`config.mk`:
```
export PLATFORM = asap7
export DESIGN_NAME = packet_order_scheduler
export DESIGN_NICKNAME = d
export VERILOG_FILES = /design/src/rtl/packet_order_scheduler.sv
export SDC_FILE = /design/constraint.sdc
export NUM_CORES = 1
export LEC_CHECK = 0
export BUFFER_PORTS_ARGS = -buffer_cell BUFx2_ASAP7_75t_R
export CELL_PAD_IN_SITES_DETAIL_PLACEMENT = 0
export CELL_PAD_IN_SITES_GLOBAL_PLACEMENT = 2
export CORE_UTILIZATION = 40
export CORNER = WC
export CTS_BUF_LIST = BUFx4_ASAP7_75t_R BUFx8_ASAP7_75t_R
export DETAILED_ROUTE_END_ITERATION = 10
export PLACE_DENSITY = 0.93
export SYNTH_ARGS = -nofsm -noshare
export SYNTH_HDL_FRONTEND = slang
export SYNTH_SLANG_ARGS = --single-unit
```
`constraint.sdc`:
```
# times in ps, capacitances in fF
create_clock -name axi_aclk -period 760 [get_ports axi_aclk]
set_input_delay 76 -clock axi_aclk [delete_from_list [all_inputs] [get_ports axi_aclk]]
set_output_delay 76 -clock axi_aclk [all_outputs]
set_load 5 [all_outputs]
```
`src/rtl/packet_order_scheduler.sv`:
```
// Round-robin snoop dispatch and in-order forward grant for N BPF VMs.
// An order FIFO of VM indices makes packets leave in the order they arrived.
module packet_order_scheduler #(
  parameter int N     = 5,
  parameter int SEL_W = 3
) (
  input  logic             axi_aclk,
  input  logic             rst,
  input  logic             snooper_done,
  output logic             ready_for_snooper,
  input  logic [N-1:0]     vm_snoop_ready,
  output logic [N-1:0]     vm_snoop_grant,
  input  logic             forwarder_done,
  output logic             ready_for_forwarder,
  input  logic [N-1:0]     vm_fwd_ready,
  input  logic [N-1:0]     vm_reject,
  output logic [N-1:0]     vm_fwd_grant,
  output logic [SEL_W-1:0] fwd_sel,
  output logic [SEL_W:0]   order_count
);

  localparam logic [SEL_W-1:0] LAST = SEL_W'(N - 1);
  localparam logic [SEL_W:0]   FULL = (SEL_W + 1)'(N);
  localparam logic [N-1:0]     ONE  = N'(1);

  typedef enum logic {S_IDLE, S_GRANT} s_state_t;
  typedef enum logic {F_IDLE, F_GRANT} f_state_t;

  s_state_t s_state, s_next;
  f_state_t f_state, f_next;

  logic [SEL_W-1:0] snoop_idx, snoop_idx_d;
  logic [SEL_W-1:0] rr_ptr, rr_d;
  logic [N-1:0]     snoop_grant_d, fwd_grant_d;
  logic [SEL_W-1:0] fwd_sel_d;
  logic [SEL_W-1:0] fifo_q [N];
  logic [SEL_W-1:0] rd_ptr, wr_ptr;
  logic [N-1:0]     reject_pend, reject_pend_d;

  logic             snoop_found;
  logic [SEL_W-1:0] snoop_pick;
  logic [SEL_W-1:0] head;
  logic [N-1:0]     pend_eff;
  logic             push, fwd_pop, rej_pop, pop;

  function automatic logic [SEL_W-1:0] wrap_inc(input logic [SEL_W-1:0] p);
    return (p == LAST) ? '0 : p + 1'b1;
  endfunction

  assign ready_for_snooper   = (s_state == S_GRANT);
  assign ready_for_forwarder = (f_state == F_GRANT);
  assign head     = fifo_q[rd_ptr];
  assign pend_eff = reject_pend | vm_reject;
  assign pop      = fwd_pop | rej_pop;

  // Descending scan so the candidate closest to rr_ptr is the last one kept.
  always_comb begin
    int idx;
    logic [SEL_W-1:0] cand;
    idx         = 0;
    cand        = '0;
    snoop_found = 1'b0;
    snoop_pick  = '0;
    for (int k = N - 1; k >= 0; k--) begin
      idx = int'(rr_ptr) + k;
      if (idx >= N) idx = idx - N;
      cand = SEL_W'(idx);
      if (vm_snoop_ready[cand]) begin
        snoop_found = 1'b1;
        snoop_pick  = cand;
      end
    end
  end

  always_comb begin
    s_next        = s_state;
    snoop_grant_d = vm_snoop_grant;
    snoop_idx_d   = snoop_idx;
    rr_d          = rr_ptr;
    push          = 1'b0;
    unique case (s_state)
      S_IDLE: begin
        if (snoop_found && order_count < FULL) begin
          s_next        = S_GRANT;
          snoop_grant_d = ONE << snoop_pick;
          snoop_idx_d   = snoop_pick;
        end
      end
      S_GRANT: begin
        if (snooper_done) begin
          push          = (order_count != FULL);
          rr_d          = wrap_inc(snoop_idx);
          snoop_grant_d = '0;
          s_next        = S_IDLE;
        end
      end
      default: s_next = S_IDLE;
    endcase
  end

  always_comb begin
    f_next        = f_state;
    fwd_grant_d   = vm_fwd_grant;
    fwd_sel_d     = fwd_sel;
    fwd_pop       = 1'b0;
    rej_pop       = 1'b0;
    reject_pend_d = pend_eff;
    unique case (f_state)
      F_IDLE: begin
        if (order_count != '0) begin
          if (pend_eff[head]) begin
            rej_pop       = 1'b1;
            reject_pend_d = pend_eff & ~(ONE << head);
          end else if (vm_fwd_ready[head]) begin
            f_next      = F_GRANT;
            fwd_grant_d = ONE << head;
            fwd_sel_d   = head;
          end
        end
      end
      F_GRANT: begin
        if (forwarder_done) begin
          fwd_pop     = 1'b1;
          fwd_grant_d = '0;
          fwd_sel_d   = '0;
          f_next      = F_IDLE;
        end
      end
      default: f_next = F_IDLE;
    endcase
  end

  always_ff @(posedge axi_aclk) begin
    if (rst) begin
      s_state        <= S_IDLE;
      f_state        <= F_IDLE;
      vm_snoop_grant <= '0;
      vm_fwd_grant   <= '0;
      fwd_sel        <= '0;
      snoop_idx      <= '0;
      rr_ptr         <= '0;
      rd_ptr         <= '0;
      wr_ptr         <= '0;
      order_count    <= '0;
      reject_pend    <= '0;
    end else begin
      s_state        <= s_next;
      f_state        <= f_next;
      vm_snoop_grant <= snoop_grant_d;
      vm_fwd_grant   <= fwd_grant_d;
      fwd_sel        <= fwd_sel_d;
      snoop_idx      <= snoop_idx_d;
      rr_ptr         <= rr_d;
      reject_pend    <= reject_pend_d;
      if (push) wr_ptr <= wrap_inc(wr_ptr);
      if (pop)  rd_ptr <= wrap_inc(rd_ptr);
      if (push && !pop)      order_count <= order_count + 1'b1;
      else if (pop && !push) order_count <= order_count - 1'b1;
    end
  end

  always_ff @(posedge axi_aclk) begin
    if (push) fifo_q[wr_ptr] <= snoop_idx;
  end

endmodule

```
# Word-level counts from Yosys, hierarchy flattened
# Memories as Yosys holds them, arrays and structs flattened. A register that Yosys moved wholly into a read port is not among the register bits.
# Index checks and enable logic that the tools add are counted.
[word_totals] regBits=36 ram_bits=15 inputBits=19 output_inout_bits=19 elab_cells=136 memories=1
[mem_list] memory="fifo_q" depth=5 word_bits=3 rd=1 rd_clocked_by_memory_dff=1 wr=1 line_no="36" rtl="logic [SEL_W-1:0] fifo_q [N];"
[op_classes] addsub=14 n_lt_le_gt_ge=12 n_eq_ne=10 shifts=2 muxes=69 bitwise=6 reduce_logical=11
[op_table] cell="$mux W3" count=19
[op_table] cell="$mux W5" count=9
[op_table] cell="$mux W1" count=27
[op_table] cell="$lt A3 B4 Y1 const B" count=6
[op_table] cell="$bmux W1 S3" count=7
[op_table] cell="$pmux W5 S2" count=2
[op_table] cell="$ge A4 B3 Y1 const B" count=4
[op_table] cell="$sub A3 B3 Y3 const B" count=5
[op_table] cell="$ne A2 B2 Y1 const B" count=6
[op_table] cell="$shl A1 B3 Y5 const A" count=2
[op_table] cell="$add A3 B1 Y3 const B" count=3
[op_table] cell="$eq A3 B3 Y1 const B" count=3
[op_table] cell="$add A3 B2 Y4 const B" count=2
[op_table] cell="$mux W4" count=2
[op_table] cell="$pmux W3 S2" count=1
[op_table] cell="$reduce_and A2 Y1" count=3
[op_table] cell="$and A5 B5 Y5" count=1
[op_table] cell="$not A5 Y5" count=1
[op_table] cell="$or A5 B5 Y5" count=1
[op_table] cell="$add A3 B1 Y4 const B" count=1
[op_table] cell="$add A3 B3 Y4 const B" count=1
[op_table] cell="$add A4 B1 Y4 const B" count=1
[op_table] cell="$lt A4 B3 Y1 const B" count=1
[op_table] cell="$ne A4 B3 Y1 const B" count=1
[op_table] cell="other kinds (10)" count=15

# Longest topological paths before layout
# Gate-level depths: netlist (run 1).
[depth] word_depth=13 depth_mapped=14 depth_no_buf=11

# Least setup slack after synthesis (run 1)
# Ideal clock, no wire load.
[synth_timing] path_kind="reg2reg" from="register with a tool-made name" to="register order_count[1]" setup_time_ps=27.6 arrival_time_ps=610.9 required_ps=732.4 path_slack_ps=121.6 stages_incl_launch_ff=14 n_path_buf=3 synth_period_minus_slack_ps=638.4 cell_sequence="DFFHQNx1 BUFx4f INVx4 AOI211x1 OR5x1 AND4x1 AOI221x1 OAI22x1 BUFx3 OR2x2 FAx1 NAND2x1 OA211x2 BUFx2"
[synth_lines] element="end signal, assigned" line_no="157" rtl="if (push && !pop) order_count <= order_count + 1'b1;"
[synth_lines] element="end signal, assigned" line_no="158" rtl="else if (pop && !push) order_count <= order_count - 1'b1;"
[synth_lines] element="end, declared" line_no="19" rtl="output logic [SEL_W:0] order_count"

# Worst setup path in the final report (run 1)
[layout_timing] from="register rr_ptr[0]" to="register vm_snoop_grant[3]"
[layout_via] elab_chain_cells=13 word_cells_on_any_way=45 cone_classes="9 x add/sub; 5 x order compare; 1 x eq/ne; 1 x shift; 27 x mux; 2 x reduce/logical"
[layout_lines] element="start, declared" line_no="33" rtl="logic [SEL_W-1:0] rr_ptr, rr_d;"
[layout_lines] element="start signal, assigned" line_no="153" rtl="rr_ptr <= rr_d;"
[layout_lines] element="$add A3 B3 Y4" line_no="65" rtl="idx = int'(rr_ptr) + k;"
[layout_lines] element="$ge A4 B3 Y1 or $sub A3 B3 Y3 (tied branches)" line_no="66" rtl="if (idx >= N) idx = idx - N;"
[layout_lines] element="$mux W3" line_no="66"
[layout_lines] element="$bmux W1 S3" line_no="68" rtl="if (vm_snoop_ready[cand]) begin"
[layout_lines] element="$mux W1 (not written as such)" line_no="68"
[layout_lines] element="$mux W3 or $mux W1 (tied branches) (5 in series)" line_no="68"
[layout_lines] element="$shl A1 B3 Y5 or $logic_and A1 B1 Y1 (tied branches)" line_no="85, 83"
[layout_lines] element="$mux W5 or $ne A2 B2 Y1 (tied branches)"
[layout_lines] element="$pmux W5 S2 or $reduce_and A2 Y1 (tied branches)"
[layout_lines] element="end signal, assigned" line_no="149" rtl="vm_snoop_grant <= snoop_grant_d;"
[layout_lines] element="end, declared" line_no="12" rtl="output logic [N-1:0] vm_snoop_grant,"
# Several ways; a longest one is shown, not always the timed one. The select of a mux whose other input is x is not followed.
# A chain may end at the register's enable or synchronous reset.

==> metrics.yaml, run 1 <==
cts:
  postCtsSetupBuffers: 0
  worstSkewPairLatency_ps: 88
  cts_resized: 0
  cts_buffers: 5
  hold_buffers: 0
  clock_sinks: 54
  cts_root_buf: "BUFx4"
  clk_path_buf_depth: 2
  htree_levels: 2
  cts_tree: "built"
  clkTransAtPathRegs_ps: 49
drt:
  vias_per_cell: 7.10
  dr.pass1.iters: 4
  ant_nets: 0
  wl_per_cell_um: 1.90
  routed_wl_um: 1070
  vias: 3977
  drc: 0
  dr.first_iter.drc_count: 67
logic_synthesis:
  async_flop_share_pct: 0
  yosys-top-cells-area: "DFFHQNx1, AND2x2, OA21x2, AO21x1, NAND2x1"
  synthFlopType: "DFFHQNx1"
  ys_seq_area_share_pct: 27.8
  synth_area_per_cell_sq_um: 0.123
  synth_commonest_cells: "DFFHQNx1, AND2x2, INVx1"
  synth_cell_types: 44
  syn_inst: 462
  yosysWarnings: 1
  synth.most_common_cell: "DFFHQNx1"
  syn-cell-area_sq_um: 56.7
  synth_top_area_share_pct: 27.8
  syn_nets: 482
  ys_ff_latch: 54
  yosys.area.top_type: "DFFHQNx1"
global_route:
  grt-ovfl-total: 0
  grt_pass1_vias: 3643
  grt_usage_pct: 6.71
  grt_pass1_wl_um: 1720
  grt_start_max_net_pins: 26
critical_path:
  path_class: "flip-flop to flip-flop"
  cp-start-kind: "flip-flop"
  cp_cell_sequence: "BUFx3 -> INVx2 -> OA211x2 -> AO221x1 -> AO32x1 -> AND2x2 -> AO21x1 -> INVx1 -> AND3x1 -> AO32x1"
  end_kind: "flip-flop"
  path_delay_family: "compound AO/OA/AOI/OAI gates"
  required_ps: 829
  cp_max_fo: 25
  cp_common_cell: "AO32x1"
  crit_arrival_ps: 734
  critical-path-max-stage-delay_ps: 82
  critPathSlowestCell: "DFFHQNx1"
  path_buf_inv: 3
timing:
  max_clock_freq_mhz: 1500
  maxSlewViolCount: 0
  finalCriticalPeriod_ps: 665
  timing.hold.ws_ps: 30.6
  period_share_pct: 87.5
  hold_viol_final: 0
  setup_viol: 0
  slew_headroom_pct: 49.2
  tightest_slew_ps: 163
  worst_slack_ps: 94.8
  rsz0062_at_grt: "no"
  fin_worst_skew_ps: 7.33
  finalSetupTns_ps: 0
placement:
  gp_congestion: 0.547
  place_inst: 552
  portBuffers: 37
  dp_hpwl_um: 826
  pre_cts_ws_ps: 109
pwr:
  vdd_ir_drop_max_mv: 1.31
  powerDensity_nw_per_um2: 6460
  power.leakage_nw: 698
run:
  drv_cap: 0
outcome:
  outcome: "finished clean"
floorplan:
  num_io_pins: 38
  fp.dieH_um: 13.9
  coreArea_sq_um: 138
  num_rows: 43
  initial_core_util_pct: 41.1
  die_w_um: 13.9
  dieArea_sq_um: 193
cells_and_area:
  final_cell_count_no_fill: 560
  syn_to_final_growth_pct: 5.42
  drive_above_1_share_pct: 37.6
  num_antenna_cells: 0
  num-nets-final: 493
hold_path:
  min_path_type: "input pin to flip-flop"
worst min-delay path: stages:
cell and delay (ps):
BUFx2 26, OA21x2 32, NOR2x1 11
final cells by class:
cell class              count  area, sq um
multi-input cells         319         35.0
flip-flops and latches     54         15.7
repair buffers             43         3.22
well taps                  86         2.51
clock inverters             3        0.496
clock buffers               5        0.510
inverters                  50         2.30
fillers                   736         78.1
cells by family (layout without fill, tap and decap cells):
logic type	Yosys count	in the layout	synth area share [%]
AOI/OAI and AO/OA	141	141	31.6
xor gates and xnor gates	8	8	2.29
adders and majority gates	3	3	0.823
buffers and inverters	89	101	10.5
DFF	54	54	27.8
and+or+nand+nor	167	167	27.0
routing by layer:
layer | vias to the layer above | track usage (%) | wire (um)
M6 | 0 | 0 | 0
M5 | 0 | 1.41 | 18
M7 | - | 0 | 0
M2 | 2167 | 16.5 | 463
M4 | 14 | 1.76 | 73
M1 | 1635 | - | -
M3 | 161 | 13.0 | 509
metrics by stage:
stage	area, sq um	util [%]	total power (W)
detailed placement	58.8	42.6	0.000354
floorplan	56.7	-	0.000337
global placement	58.8	42.6	0.000353
finish	59.8	43.3	0.000386
CTS	59.8	43.3	0.000387
global route	59.8	43.3	0.000402
where the power goes:
| part | internal (W) | total, W | leakage, nW | switching, W |
|---|---|---|---|---|
| Combinational | 0.000111 | 0.000234 | 533 | 0.000122 |
| Clock | 0.0000114 | 0.0000348 | 13.0 | 0.0000234 |
| Sequential | 0.0000981 | 0.000117 | 152 | 0.0000186 |
| Total | 0.000221 | 0.000386 | 698 | 0.000164 |
cell usage in the layout (no fill, tap or decap), types with 3 or more instances in the layout:
master | Yosys | final
AOI211x1 | 9 | 9
AO21x1 | 28 | 28
OR2x2 | 6 | 6
AO31x2 | 3 | 3
OA21x2 | 27 | 27
DFFHQNx1 | 54 | 54
OA31x2 | 4 | 4
AOI221x1 | 4 | 4
AND2x2 | 45 | 45
OR5x1 | 4 | 4
INVx1 | 45 | 45
NAND2x1 | 27 | 27
AO211x2 | 7 | 7
AND4x1 | 14 | 14
AOI21x1 | 16 | 16
OA211x2 | 19 | 19
AND3x1 | 22 | 22
OAI21x1 | 4 | 4
XNOR2x2 | 4 | 4
XOR2x2 | 3 | 3
OR3x1 | 19 | 19
AO32x1 | 10 | 10
INVx2 | 3 | 3
BUFx4 | 0 | 5
BUFx2 | 23 | 41
AO22x1 | 3 | 3
AO221x1 | 3 | 3
NOR2x1 | 22 | 22
state kept, by name, indices dropped and copies added (netlist names), 3 cells and up, named ones only:
name / cells
fwd_sel: 3
fifo_q: 15
order_count: 4
vm_fwd_grant: 5
reject_pend: 5
wr_ptr: 3
vm_snoop_grant: 5
rd_ptr: 3
snoop_idx: 3
rr_ptr: 3
path summary, 6_finish.rpt:
kind,from,end,slack [ps],depth (start not counted)
hold reg to reg,fifo_q[1][2],fifo_q[1][2],78,1
setup / recovery,rr_ptr[0],vm_snoop_grant[3],95,10
hold / removal,snooper_done,ready_for_snooper,31,3
setup reg to reg,rr_ptr[0],vm_snoop_grant[3],95,10
Note: power is estimated with default switching activity, not from simulation.
==> run 2: changes to the inputs <==
--- a/config.mk
+++ b/config.mk
@@ -5,14 +5,16 @@
 export SDC_FILE = /design/constraint.sdc
 export NUM_CORES = 1
 export LEC_CHECK = 0
+export ABC_AREA = 1
 export BUFFER_PORTS_ARGS = -buffer_cell BUFx2_ASAP7_75t_R
 export CELL_PAD_IN_SITES_DETAIL_PLACEMENT = 0
 export CELL_PAD_IN_SITES_GLOBAL_PLACEMENT = 2
-export CORE_UTILIZATION = 40
+export CORE_UTILIZATION = 39
 export CORNER = WC
 export CTS_BUF_LIST = BUFx4_ASAP7_75t_R BUFx8_ASAP7_75t_R
 export DETAILED_ROUTE_END_ITERATION = 10
-export PLACE_DENSITY = 0.93
+export PLACE_DENSITY_LB_ADDON = 0.1
+export SETUP_SLACK_MARGIN = 50.0
 export SYNTH_ARGS = -nofsm -noshare
 export SYNTH_HDL_FRONTEND = slang
 export SYNTH_SLANG_ARGS = --single-unit
==> metrics.yaml, run 2 <==
outcome:
  outcome: "finished clean"
logic_synthesis:
  ys_ff_latch: 54
  syn-cell-area_sq_um: 53.1
  synth_commonest_cells: "INVx1, DFFHQNx1, NOR2x1"
  synthAdderAreaFrac_pct: 0.385
  syn_nets: 479
  synth_area_per_cell_sq_um: 0.116
  synth_simple_gate_area_share_pct: 27.6
  yosysWarnings: 1
  syn_inst: 459
  synth_compound_area_share_pct: 30.5
  synth.most_common_cell: "INVx1"
  yosys.area.top_type: "DFFHQNx1"
  ys_seq_area_share_pct: 29.7
  synth_comb_area_leader: "compound AO/OA/AOI/OAI gates"
  synth_top_area_share_pct: 29.7
  synth_xor_area_share_pct: 1.21
  async_flop_share_pct: 0
  synthFlopType: "DFFHQNx1"
  synth_cell_types: 31
  yosys-top-cells-area: "DFFHQNx1, AOI21x1, NOR2x1, OAI21x1, NAND2x1"
cts:
  worstSkewPairLatency_ps: 87
  postCtsSetupBuffers: 0
  clk_path_buf_depth: 2
  cts_tree: "built"
  clock_sinks: 54
  htree_levels: 2
  cts_buffers: 5
  cts_root_buf: "BUFx4"
  clkTransAtPathRegs_ps: 49
pwr:
  powerDensity_nw_per_um2: 7560
  power.leakage_nw: 648
  vdd_ir_drop_max_mv: 1.51
  finalPower_w: 0.000437
timing:
  max_clock_freq_mhz: 1480
  worst_slack_ps: 83.2
  period_share_pct: 89.1
  slew_headroom_pct: 27.1
  rsz0062_at_grt: "no"
  tightest_slew_ps: 233
  hold_viol_final: 0
  maxSlewViolCount: 0
  finalSetupTns_ps: 0
  fin_worst_skew_ps: 7.48
  finalCriticalPeriod_ps: 677
  setup_viol: 0
drt:
  drc: 0
  routed_wl_um: 980
  wl_m4_um: 60
  dr.pass1.iters: 2
  vias: 3670
  ant_nets: 0
  wl_m3_um: 424
  wl_per_cell_um: 1.70
  vias_per_cell: 6.36
  wl_m2_um: 467
  dr.first_iter.drc_count: 41
floorplan:
  coreArea_sq_um: 132
  dieArea_sq_um: 187
  num_io_pins: 38
  die_w_um: 13.7
  initial_core_util_pct: 40.3
  fp.dieH_um: 13.7
  num_rows: 42
global_route:
  grt_pass1_vias: 3424
  grt-ovfl-total: 0
  grt_pass1_wl_um: 1620
  grt_start_max_net_pins: 22
  grt_usage_pct: 6.81
critical_path:
  r2r-end: "fwd_sel[0]"
  r2r_setup_slack_ps: 83
  crit_end: "fwd_sel[0]"
  critical-path-max-stage-delay_ps: 140
  cp.depth: 13
  path_class: "flip-flop to flip-flop"
  path_buf_inv: 3
  end_kind: "flip-flop"
  cp_max_fo: 12
  required_ps: 825
  cp-start-kind: "flip-flop"
  path_delay_family: "compound AO/OA/AOI/OAI gates"
  ff2ff_path_depth: 13
  crit_arrival_ps: 742
  cp_cell_sequence: "INVx11 -> NAND2x2 -> NAND2x2 -> INVx1 -> OAI21x1 -> BUFx2 -> NOR2x1 -> AO21x1 -> OAI21x1 -> AOI21x1 -> AOI21x1 -> AND2x2 -> OA21x2"
  critPathSlowestCell: "DFFHQNx2"
hold_path:
  min_path_type: "input pin to flip-flop"
placement:
  dp_hpwl_um: 802
  gp_congestion: 0.548
  pre_cts_ws_ps: 81.2
  portBuffers: 37
cells_and_area:
  multi_input_area_sq_um: 31.7
  largest_reg_flops: 15
  num-nets-final: 512
  mostFrequentLayoutCells: "INVx1, DFFHQNx1, NOR2x1, NAND2x1, AOI21x1"
  num_antenna_cells: 0
  regMostFlops: "fifo_q"
  drive_above_1_share_pct: 23.9
  fill_cells: 721
  final_common_cell: "INVx1"
  syn_to_final_growth_pct: 8.93
  seqCellArea_sq_um: 15.8
run:
  drv_cap: 0
==> run 2: cell types whose count changed in the layout (fill, tap and decap cells not counted), moves of 8 or more <==
| cell | before | now |
|---|---|---|
| AO32x1 | 10 | 0 |
| AND2x2 | 45 | 20 |
| NAND2x1 | 27 | 45 |
| INVx1 | 45 | 76 |
| AND4x1 | 14 | 0 |
| OAI21x1 | 4 | 36 |
| NAND2x2 | 0 | 8 |
| OA211x2 | 19 | 6 |
| AOI21x1 | 16 | 44 |
| NOR2x1 | 22 | 52 |
| OR3x1 | 19 | 1 |
| OA21x2 | 27 | 12 |
==> run 2: final cells by class <==
class	count	area share, %
multi-input combinational	304	54.9
clock inverter	3	0.429
tap	84	4.24
inverter	84	6.91
timing repair buffer	43	5.42
sequential	54	27.3
clock buffer	5	0.883
==> run 2: kinds of logic (layout without fill, tap and decap cells) <==
logic type,Yosys count,in the layout
xor gates and xnor gates,4,4
DFF,54,54
adders and majority gates,1,1
buffers and inverters,101,135
and+or+nand+nor,156,156
AOI/OAI and AO/OA,143,143
==> run 2: power by group <==
| group | switching [W] | internal [W] |
|---|---|---|
| logic | 0.000169 | 0.000107 |
| clock network | 0.0000223 | 0.0000110 |
| registers | 0.0000212 | 0.000106 |
| total | 0.000213 | 0.000224 |
==> run 2: how the worst min path moves through the flow <==
stage                               start                  end  slack [ps]  cells after the start
final                      forwarder_done  ready_for_forwarder          25                      4
after global routing       forwarder_done  ready_for_forwarder          25                      4
after CTS                  forwarder_done  ready_for_forwarder          23                      4
after detailed placement  vm_fwd_grant[2]      vm_fwd_grant[2]          79                      1
after global placement    vm_fwd_grant[2]      vm_fwd_grant[2]          79                      1
after floorplan           vm_fwd_grant[1]      vm_fwd_grant[1]          75                      1
==> run 2: timing repair <==
| item | CTS | global route |
|---|---|---|
| hold buffers | 0 | 0 |
| endpoints found under the setup margin | 0 | 3 |
| resized for setup | 0 | 1 |
==> run 2: tightest hold or removal path: cells and delay by family <==
family                 cells  cell delay (ps)
buffers and inverters      2               31
AND/OR/NAND/NOR            1               16
AO/OA/AOI/OAI              1               15
==> run 2: metrics by stage <==
stage | utilization, % | cells | hold WS [ps] | cell area (sq um)
after CTS | 43.9 | 577 | 22.9 | 57.8
after global placement | 43.3 | 569 | 78.6 | 57.1
after floorplan | - | 459 | 75.4 | 53.1
final | 43.9 | 577 | 24.6 | 57.8
after detailed placement | 43.3 | 569 | 79.1 | 57.1
after global routing | 43.9 | 577 | 25.3 | 57.8
==> run 2: metal layers <==
layer,GRT usage [%],part of all wire (%),up-vias
M6,0,0,0
M4,1.92,6.1,29
M3,11.9,43,145
M7,0,0,-
M1,-,-,1529
M2,17.9,48,1967
M5,1.66,2.9,0
